File: src/rtl/dcache_req_arbiter.sv
// Round-robin arbiter sharing the data cache request/response port between two requesters.
// Define DCACHE_ARB_STATS_EN to add saturating per-requester grant counters (m0/m1_grant_cnt).
module dcache_req_arbiter #(
    parameter int WORD_SIZE   = 8,
    parameter int ADDR_LENGTH = 8
) (
    input  logic                   clk,
    input  logic                   rst_n,
    input  logic                   m0_req_valid,
    input  logic [ADDR_LENGTH-1:0] m0_req_addr,
    input  logic [WORD_SIZE-1:0]   m0_req_wdata,
    input  logic                   m0_req_write,
    input  logic [2:0]             m0_req_size,
    output logic                   m0_req_ready,
    output logic                   m0_resp_valid,
    output logic [WORD_SIZE-1:0]   m0_resp_rdata,
    input  logic                   m1_req_valid,
    input  logic [ADDR_LENGTH-1:0] m1_req_addr,
    input  logic [WORD_SIZE-1:0]   m1_req_wdata,
    input  logic                   m1_req_write,
    input  logic [2:0]             m1_req_size,
    output logic                   m1_req_ready,
    output logic                   m1_resp_valid,
    output logic [WORD_SIZE-1:0]   m1_resp_rdata,
    output logic                   c_req_valid,
    output logic [ADDR_LENGTH-1:0] c_req_addr,
    output logic [WORD_SIZE-1:0]   c_req_wdata,
    output logic                   c_req_write,
    output logic [2:0]             c_req_size,
    input  logic                   c_req_ready,
    input  logic                   c_resp_valid,
    input  logic [WORD_SIZE-1:0]   c_resp_rdata,
    output logic                   busy,
    output logic [1:0]             dbg_state,
    output logic                   owner
`ifdef DCACHE_ARB_STATS_EN
    ,
    output logic [7:0]             m0_grant_cnt,
    output logic [7:0]             m1_grant_cnt
`endif
);

    // Handshake: a request transfers on a cycle where valid and ready are both 1; the
    // requester holds valid and its fields stable until then. Responses are single-cycle pulses.
    typedef enum logic [1:0] {
        ST_IDLE  = 2'd0,
        ST_ISSUE = 2'd1,
        ST_WAIT  = 2'd2
    } state_t;

    state_t r_state, w_next_state;
    logic   r_owner, w_next_owner;
    logic   r_last_grant, w_next_last_grant;
    logic   w_done;

    always_ff @(posedge clk or negedge rst_n) begin
        if (!rst_n) begin
            r_state      <= ST_IDLE;
            r_owner      <= 1'b0;
            r_last_grant <= 1'b1;
        end else begin
            r_state      <= w_next_state;
            r_owner      <= w_next_owner;
            r_last_grant <= w_next_last_grant;
        end
    end

    always_comb begin
        w_next_state      = r_state;
        w_next_owner      = r_owner;
        w_next_last_grant = r_last_grant;
        w_done            = 1'b0;
        c_req_valid       = 1'b0;
        c_req_addr        = '0;
        c_req_wdata       = '0;
        c_req_write       = 1'b0;
        c_req_size        = '0;
        m0_req_ready      = 1'b0;
        m1_req_ready      = 1'b0;
        m0_resp_valid     = 1'b0;
        m1_resp_valid     = 1'b0;
        m0_resp_rdata     = '0;
        m1_resp_rdata     = '0;

        case (r_state)
            ST_IDLE: begin
                // On a tie the requester that did not complete last goes next.
                if (m0_req_valid && m1_req_valid) begin
                    w_next_owner = ~r_last_grant;
                    w_next_state = ST_ISSUE;
                end else if (m0_req_valid || m1_req_valid) begin
                    w_next_owner = m1_req_valid;
                    w_next_state = ST_ISSUE;
                end
            end
            ST_ISSUE: begin
                c_req_valid  = 1'b1;
                c_req_addr   = r_owner ? m1_req_addr  : m0_req_addr;
                c_req_wdata  = r_owner ? m1_req_wdata : m0_req_wdata;
                c_req_write  = r_owner ? m1_req_write : m0_req_write;
                c_req_size   = r_owner ? m1_req_size  : m0_req_size;
                m0_req_ready = ~r_owner & c_req_ready;
                m1_req_ready = r_owner & c_req_ready;
                if (c_req_ready) begin
                    if (c_resp_valid) begin
                        w_done = 1'b1;
                    end else begin
                        w_next_state = ST_WAIT;
                    end
                end
            end
            ST_WAIT: begin
                if (c_resp_valid) begin
                    w_done = 1'b1;
                end
            end
            default: begin
                w_next_state = ST_IDLE;
            end
        endcase

        if (w_done) begin
            m0_resp_valid     = ~r_owner;
            m1_resp_valid     = r_owner;
            m0_resp_rdata     = r_owner ? '0 : c_resp_rdata;
            m1_resp_rdata     = r_owner ? c_resp_rdata : '0;
            w_next_last_grant = r_owner;
            w_next_state      = ST_IDLE;
        end
    end

    assign busy      = (r_state != ST_IDLE);
    assign dbg_state = r_state;
    assign owner     = r_owner;

`ifdef DCACHE_ARB_STATS_EN
    logic [7:0] r_m0_cnt, r_m1_cnt;

    always_ff @(posedge clk or negedge rst_n) begin
        if (!rst_n) begin
            r_m0_cnt <= 8'd0;
            r_m1_cnt <= 8'd0;
        end else begin
            if (m0_req_ready && (r_m0_cnt != 8'd255)) r_m0_cnt <= r_m0_cnt + 8'd1;
            if (m1_req_ready && (r_m1_cnt != 8'd255)) r_m1_cnt <= r_m1_cnt + 8'd1;
        end
    end

    assign m0_grant_cnt = r_m0_cnt;
    assign m1_grant_cnt = r_m1_cnt;
`endif

endmodule

File: config.mk
export PLATFORM = ihp-sg13g2
export DESIGN_NAME = dcache_req_arbiter
export DESIGN_NICKNAME = d
export VERILOG_FILES = /design/src/rtl/dcache_req_arbiter.sv
export SDC_FILE = /design/constraint.sdc
export NUM_CORES = 1
export LEC_CHECK = 0
export ABC_AREA = 1
export BUFFER_PORTS_ARGS = -buffer_cell sg13g2_buf_4
export CAP_MARGIN = 20
export CELL_PAD_IN_SITES_DETAIL_PLACEMENT = 1
export CELL_PAD_IN_SITES_GLOBAL_PLACEMENT = 1
export CORE_AREA = 18 18 84 113
export DETAILED_ROUTE_END_ITERATION = 7
export DIE_AREA = 0 0 102 131
export GPL_TIMING_DRIVEN = 0
export PLACE_DENSITY_LB_ADDON = 0.05
export SYNTH_ARGS = -nofsm -noshare
export SYNTH_HDL_FRONTEND = slang
export SYNTH_SLANG_ARGS = --single-unit
File: constraint.sdc
create_clock -name clk -period 1.3 [get_ports clk]
set_input_delay 0.39 -clock clk [delete_from_list [all_inputs] [get_ports clk]]
set_output_delay 0.39 -clock clk [all_outputs]
set_load 0.05 [all_outputs]
==> impl_metrics.tcl, run 1 <==
set metrics [dict create \
    status "finished, violations left" \
    failed_checks "negative setup slack" \
    fin_nets 297 \
    synthCells 121 \
    diodes 0 \
    drive_gt1_share_pct 69.8 \
    drtIter0Drc 44 \
    postRouteAntennaNets 0 \
    finalSetupViolCount 36 \
    hold_path_class "flip-flop to flip-flop" \
    yosys_warnings 1 \
    fanout_violations 0 \
    wl_metal3_um 2360 \
    synth.most_common_cell "inv_1" \
    p_per_area_nw_per_um2 856 \
    maxSlewViolCount 0 \
    syn_nets 175 \
    place_congestion 0.553 \
    reg2regPathDepth 8 \
    grt_pass1_wl_um 10200 \
    cts.clk_slew.worst_paths_ns 0.03 \
    critical_path_class "input port to output port" \
    routed_wl_um 7140 \
    grt_start_max_net_pins 9 \
    synth_cell_types 15 \
    drc 0 \
    utilization_pct 61.4 \
    portBuffers 98 \
    synth.area.top_cells "o21ai_1, dfrbpq_1, a21oi_1, inv_1, nor2_1" \
    fp.dieW_um 102 \
    wl_metal4_um 77 \
    hpwlAfterDp_um 5670 \
    die-area_um2 13400 \
    root_buffer "buf_4" \
    fin_cells 242 \
    cts.sink_count 4 \
    start_util_pct 18.6 \
    num_io_pins 99 \
    startpoint_type "input port" \
    reg2reg_to "r_last_grant" \
    seq_area_frac_synth_pct 17.7 \
    vias_per_cell 4.88 \
    yosys_register_bits 4 \
    worst_pin_slew_ns 0.119 \
    synthFlopType "dfrbpq_1" \
    tritoncts "done" \
    tap_cells 0 \
    row_count 24 \
    max_freq_mhz 669 \
    grt_pass1_vias 1242 \
    drt_pass1_iterations 4 \
    grt_use_total_pct 7.32 \
    vias 1180 \
    period_share_pct 115 \
    core_area_um2 5970 \
    htreeDepth 1 \
    crit_arrival_ns 1.11 \
    grt_overflow 0 \
    crit_start "c_req_ready" \
    worstPathMaxFanout 3 \
    dpl.cell_count 227 \
    leakage_uw 0.179 \
    syn-cell-area_um2 1110 \
    clk_latency_ns 0.16 \
    reg2reg_from "dbg_state[1]" \
    slew_headroom_pct 95.2 \
    yosysTopAreaCell "o21ai_1" \
    ctsHoldBuffers 0 \
    cts_buffers 3 \
    hold_violations 0 \
    clockBufferDepth 2 \
    crit_end "m0_resp_rdata[6]" \
    wirelength_metal2_um 4700 \
    worstHoldPathCells 2 \
    cp.required_ns 0.91 \
    areaGrowthSynthToFinish_pct 231 \
    rsz0062_at_grt "yes" \
    rrSetupSlack_ns 0.34 \
    cap_violations 0 \
    finClkSkew_ns 0.00464 \
    netlist.area_leader.share_pct 18.0 \
    die_y_um 131 \
    irDropWorstVdd_mv 5.28 \
    antenna_found_initial 0 \
    layout_min_cycle_time_ns 1.50 \
    syn_area_per_cell_um2 9.15 \
    finalPower_uw 3140 \
    ys_top_cells_by_count "inv_1, o21ai_1, a21oi_1" \
    end_kind "output port" \
    avgRoutedWirePerCell_um 29.5 \
    fin_ws_ns -0.196 \
]
## critical path, stage by stage
cell and delay, ns:
buf_16 0.05, nand3_1 0.10, nand2_2 0.06, nand3_1 0.12, buf_4 0.12, buf_2 0.09
nor2_2 0.07, buf_8 0.10
## per-stage QoR
stage / setup WS [ns] / hold slack (ns) / instance area (µm²) / TNS (ns)
floorplan: -0.0837 / 0.263 / 1290 / -1.28
global placement: -0.218 / 0.283 / 2710 / -3.79
detailed placement: -0.413 / 0.307 / 2770 / -6.80
CTS: -0.123 / 0.315 / 3550 / -2.21
global route: -0.265 / 0.315 / 3670 / -5.51
finish: -0.196 / 0.300 / 3670 / -3.31
## placed cells by master, fill, tap and decap left out, types with 2 or more instances in the layout
master	Yosys	routed
nand3_1	4	4
nor2_2	1	19
buf_4	2	65
buf_8	0	48
nor2_1	20	2
inv_8	0	2
inv_1	31	28
buf_16	0	6
buf_2	2	2
inv_4	1	2
dfrbpq_2	0	3
nand2b_1	2	2
o21ai_1	22	22
a21oi_2	0	20
buf_1	4	8
nand2_1	5	5
## layer usage
layer / track usage, % / part of all wire, %
Metal5: 0 / 0
Metal4: 0 / 1.1
Metal3: 8.60 / 33
Metal2: 22.6 / 66
## logic make-up after synthesis
family                 count (synthesis)  synth area share (%)
and+or+nand+nor                       33                  23.3
AOI/OAI and AO/OA                     43                  35.2
DFF                                    4                  17.7
buffers and inverters                 41                  23.8
## timing repair
action,CTS,global route
setup buffers,12,2
resized for setup,79,11
pin swaps,5,5
setup endpoints to repair,36,40
## state kept, by name (all words and copies together) (netlist names)
signal and cells:
dbg_state 2, owner 1, r_last_grant 1
## final cells by class
cell class	instances	area [µm²]
Fill cell	386	2300
Buffer	8	122
Timing Repair Buffer	117	2250
Inverter	33	218
Multi-Input combinational cell	76	822
Clock buffer	4	50.8
Sequential cell	4	201
## report_power, final
group / switching [µW] / internal, µW / total [µW]
clock network: 44.6 / 92.6 / 137
logic: 1420 / 1300 / 2720
registers: 35.6 / 244 / 279
total: 1500 / 1640 / 3140
## worst min-delay path by stage
| stage | startpoint | end | slack (ns) |
|---|---|---|---|
| floorplan | r_last_grant | r_last_grant | 0.26 |
| global placement | r_last_grant | r_last_grant | 0.28 |
| detailed placement | r_last_grant | r_last_grant | 0.31 |
| CTS | r_last_grant | r_last_grant | 0.31 |
| global route | r_last_grant | r_last_grant | 0.32 |
| finish | r_last_grant | r_last_grant | 0.30 |
Note: power is estimated with default switching activity, not from simulation.
==> run 2: changes to the inputs <==
Settings changed: CTS_BUF_LIST from default to sg13g2_buf_16, SLEW_MARGIN from default to 20.
==> run 2 against run 1 <==
Compared with the run above: total power is 7.1% higher; critical path depth stayed put; largest cell class unchanged; fmax is 2.3% higher; the flow still finishes with violations (negative setup slack); cell count stayed put; clock power grew to 3.0 times the previous value; design area is 1.5% higher; worst setup slack better by 0.034 ns; worst hold slack better by 0.026 ns.
==> impl_metrics.tcl, run 2 (same netlist as run 1, synthesis figures left out) <==
set metrics [dict create \
    status "finished, violations left" \
    failed_checks "negative setup slack" \
    max_freq_mhz 684 \
    antenna_found_initial 0 \
    die_y_um 131 \
    grt_start_max_net_pins 9 \
    wl_metal4_um 88 \
    largest_reg_flops 2 \
    end_kind "output port" \
    hold_violations 0 \
    rsz0062_at_grt "yes" \
    critical_path_class "input port to output port" \
    vias 1153 \
    tap_cells 0 \
    cts.clk_slew.worst_paths_ns 0.02 \
    start_util_pct 18.6 \
    slew_headroom_pct 95.1 \
    portBuffers 98 \
    fin_nets 297 \
    hpwlAfterDp_um 5670 \
    crit_end "m0_resp_rdata[6]" \
    fanout_violations 0 \
    cp.required_ns 0.91 \
    postRouteAntennaNets 0 \
    core_area_um2 5970 \
    diodes 0 \
    drc 0 \
    drtIter0Drc 70 \
    cts_buffers 3 \
    place_congestion 0.553 \
    p_per_area_nw_per_um2 903 \
    rrSetupSlack_ns 0.36 \
    fin_ws_ns -0.161 \
    vias_per_cell 4.76 \
    utilization_pct 62.4 \
    tritoncts "done" \
    num_io_pins 99 \
    hold_path_class "flip-flop to flip-flop" \
    htreeDepth 1 \
    grt_pass1_vias 1228 \
    drive_gt1_share_pct 69.4 \
    reg2regPathDepth 8 \
    holdWs_ns 0.326 \
    path_cells "buf_16, nand3_1, nand2_2, nand3_1, buf_4, buf_8, nor2_2, buf_8" \
    wirelength_metal2_um 4550 \
    slowest_stage "buf_4" \
    routed_wl_um 6940 \
    cap_violations 0 \
    root_buffer "buf_16" \
    worstHoldPathCells 2 \
    finalSetupViolCount 19 \
    worst_pin_slew_ns 0.122 \
    maxSlewViolCount 0 \
    clk_latency_ns 0.12 \
    areaGrowthSynthToFinish_pct 236 \
    grt_pass1_wl_um 10000 \
    drt_pass1_iterations 4 \
    irDropWorstVdd_mv 13.9 \
    leakage_uw 0.175 \
    cp_slowest_stage_delay_ns 0.12 \
    grt_overflow 0 \
    crit_start "c_req_ready" \
    grt_use_total_pct 7.25 \
    period_share_pct 112 \
    crit_arrival_ns 1.07 \
    clockBufferDepth 2 \
    startpoint_type "input port" \
    finClkSkew_ns 0.000161 \
    avgRoutedWirePerCell_um 28.7 \
    fp.dieW_um 102 \
    final_common_cell "buf_4" \
    wl_metal3_um 2300 \
    die-area_um2 13400 \
    worstPathMaxFanout 3 \
    cts.sink_count 4 \
    most-common-layout-cells "buf_4, buf_8, inv_1" \
    reg2reg_from "dbg_state[1]" \
    row_count 24 \
    reg2reg_to "r_last_grant" \
    layout_min_cycle_time_ns 1.46 \
]
[run 2: cell count changes in the layout (fill, tap and decap cells not counted)]
cell / previous run / this run
buf_8: 48 / 45
buf_4: 65 / 64
buf_16: 6 / 9
inv_1: 28 / 29
[run 2: layout make-up]
cell class              instances  area, µm²
clock buffers                   3        136
inverters                      33        218
fillers                       390       2240
clock inverters                 1       5.44
flip-flops and latches          4        201
repair buffers                117       2230
multi-input cells              76        822
plain buffers                   8        109
[run 2: power by group]
part           switching, µW  internal [µW]  total [µW]
clock network           74.6            337         412
logic                   1400           1270        2670
registers               36.0            244         280
[run 2: stage by stage]
stage / TNS (ns) / cells / instance area [µm²] / worst slack, ns / total power, µW
floorplan: -1.28 / 121 / 1290 / -0.0837 / 1460
global placement: -3.79 / 219 / 2710 / -0.218 / 2140
detailed placement: -6.80 / 227 / 2770 / -0.413 / 2230
CTS: -2.01 / 243 / 3530 / -0.123 / 3110
global route: -4.13 / 242 / 3720 / -0.224 / 3510
finish: -2.31 / 242 / 3720 / -0.161 / 3360
[run 2: repair_timing]
item,4_1_cts,5_1_grt
hold buffers,0,0
setup buffers,12,3
cloned,0,0
endpoints found under the setup margin,36,39
pin swaps,5,7
resized for setup,66,20
[run 2: how the worst min path moves through the flow]
stage | to | from | slack, ns
floorplan | r_last_grant | r_last_grant | 0.26
global placement | r_last_grant | r_last_grant | 0.28
detailed placement | r_last_grant | r_last_grant | 0.31
CTS | r_last_grant | r_last_grant | 0.31
global route | r_last_grant | r_last_grant | 0.35
finish | r_last_grant | r_last_grant | 0.33
[run 2: worst max-delay path, delay by kind of cell]
family,cells,cell delay (ns)
and+or+nand+nor,4,0.34
buffers and inverters,4,0.35
[run 2: routing by layer]
metal	vias to the layer above	global-route usage (%)	share of wire [%]
Metal5	-	0	0
Metal4	0	0	1.3
Metal3	22	8.44	33
Metal2	510	22.5	66
Metal1	621	-	-
==> run 3: changes to the inputs <==
Settings changed: RECOVER_POWER from default to 50.
Clock period 1.3 ns to 1.4 ns, I/O delays scaled along.
==> run 3 against run 2 <==
Compared with the run above: the flow still finishes with violations (negative setup slack); combinational power fell by 14%; non-clock buffer count fell by 2; cell count fell by 1.2%; total power fell by 13%; largest cell class unchanged; first-iteration DRC count fell by 21%; sequential share of layout area rose by 0.29 points.
==> impl_metrics.tcl, run 3 (same netlist as run 1, synthesis figures left out) <==
set metrics [dict create \
    end_kind "output port" \
    top_layer "Metal4" \
    fin_nets 295 \
    maxSlewViolCount 0 \
    holdWs_ns 0.296 \
    clk_latency_ns 0.12 \
    grt_pass1_wl_um 10400 \
    path_buf_inv 4 \
    max_freq_mhz 670 \
    leakage_uw 0.181 \
    path_cells "buf_16, nand3_1, nand2_2, nand3_1, buf_4, buf_16, nor2_2, buf_8" \
    hold_path_class "flip-flop to flip-flop" \
    startpoint_type "input port" \
    layout_min_cycle_time_ns 1.49 \
    die-area_um2 13400 \
    row_count 24 \
    design_area_um2 3500 \
    cp_slowest_stage_delay_ns 0.12 \
    largest_reg_flops 2 \
    root_buffer "buf_16" \
    cts_buffers 3 \
    clockBufferDepth 2 \
    tap_cells 0 \
    die_y_um 131 \
    num_io_pins 99 \
    drtIter0Drc 55 \
    slew_headroom_pct 90.8 \
    place_worst_setup_slack_ns -0.350 \
    diodes 0 \
    core_area_um2 5970 \
    cp_top_family "buffers and inverters" \
    cts.sink_count 4 \
    place_congestion 0.611 \
    cts.clk_slew.worst_paths_ns 0.02 \
    avgRoutedWirePerCell_um 29.2 \
    worst_pin_slew_ns 0.231 \
    status "finished, violations left" \
    period_share_pct 107 \
    cp.required_ns 0.98 \
    drc 0 \
    critical_path_class "input port to output port" \
    grt_use_total_pct 7.29 \
    start_util_pct 18.6 \
    ctsHoldBuffers 0 \
    rsz0062_at_grt "yes" \
    p_per_area_nw_per_um2 832 \
    wirelength_metal2_um 4060 \
    most-common-layout-cells "buf_4, buf_8, inv_1" \
    finClkSkew_ns 0.000302 \
    vias 1125 \
    grt_pass1_vias 1268 \
    finalSetupViolCount 29 \
    final_common_cell "buf_4" \
    wl_metal3_um 2900 \
    hpwlAfterDp_um 5940 \
    slowest_stage "buf_4" \
    failed_checks "negative setup slack" \
    cap_violations 0 \
    fillers 418 \
    fp.dieW_um 102 \
    antenna_found_initial 0 \
    portBuffers 98 \
    grt_overflow 0 \
    vias_per_cell 4.71 \
    multi_input_area_um2 807 \
    tritoncts "done" \
    worstPathMaxFanout 8 \
    areaGrowthSynthToFinish_pct 216 \
    finalPower_uw 2910 \
    grt_start_max_net_pins 9 \
    regArea_um2 200 \
    drt_pass1_iterations 4 \
    crit_arrival_ns 1.07 \
    fanout_violations 0 \
    hold_violations 0 \
    postRouteAntennaNets 0 \
    irDropWorstVdd_mv 5.60 \
    fin_ws_ns -0.0922 \
    dpl_cell_area_um2 2720 \
    wl_metal4_um 10 \
    drive_gt1_share_pct 65.3 \
    routed_wl_um 6970 \
    htreeDepth 1 \
]
[run 3: changes by cell type in the layout (fill, tap and decap cells not counted), sizes merged]
cell,previous run,this run
buf,128,125
dlygate4sd2,0,1
inv,34,33
[run 3: final timing paths]
path / startpoint / endpoint / slack (ns) / cells after the start
min: r_last_grant / r_last_grant / 0.30 / 2
min in group asynchronous: rst_n / dbg_state[0] / 0.55 / 1
max: c_req_ready / m0_resp_rdata[1] / -0.09 / 8
max reg2reg: dbg_state[1] / r_last_grant / 0.56 / 7
min reg2reg: r_last_grant / r_last_grant / 0.30 / 2
max in group asynchronous: rst_n / owner / 0.83 / 1
[run 3: layer usage]
layer / track usage (%) / up-vias
Metal4: 0 / 0
Metal1: - / 614
Metal3: 10.7 / 2
Metal5: 0 / -
Metal2: 19.7 / 509
[run 3: final cells by class]
class	count	share of cell area [%]
Timing Repair Buffer	115	58.5
Multi-Input combinational cell	76	23.1
Inverter	33	6.12
Sequential cell	4	5.70
Clock buffer	3	3.89
Buffer	8	2.70
[run 3: per-stage QoR]
step                cells  setup TNS (ns)  utilization (%)
global placement      219           -2.64             44.6
finish                239           -1.32             58.7
detailed placement    227           -5.44             45.6
floorplan             121           -1.37                -
global route          239           -3.99             58.7
CTS                   238           -1.20             55.7
[run 3: tightest hold or removal path: cells and delay by family, from the launching register on]
kind,cells,cell delay [ns]
flip-flops,1,0.17
AND/OR/NAND/NOR,2,0.08
[run 3: timing repair]
item                                    4_1_cts  5_1_grt
setup buffers                                 8        2
endpoints found under the setup margin       36       38
gates resized for setup                      52       29
pin swaps                                     5        7
gates cloned                                  0        0
[run 3: where the power goes]
part / switching, µW / total (µW) / internal, µW
combinational: 1270 / 2290 / 1020
sequential: 28.5 / 254 / 225
clock: 60.7 / 371 / 310
total: 1360 / 2910 / 1550
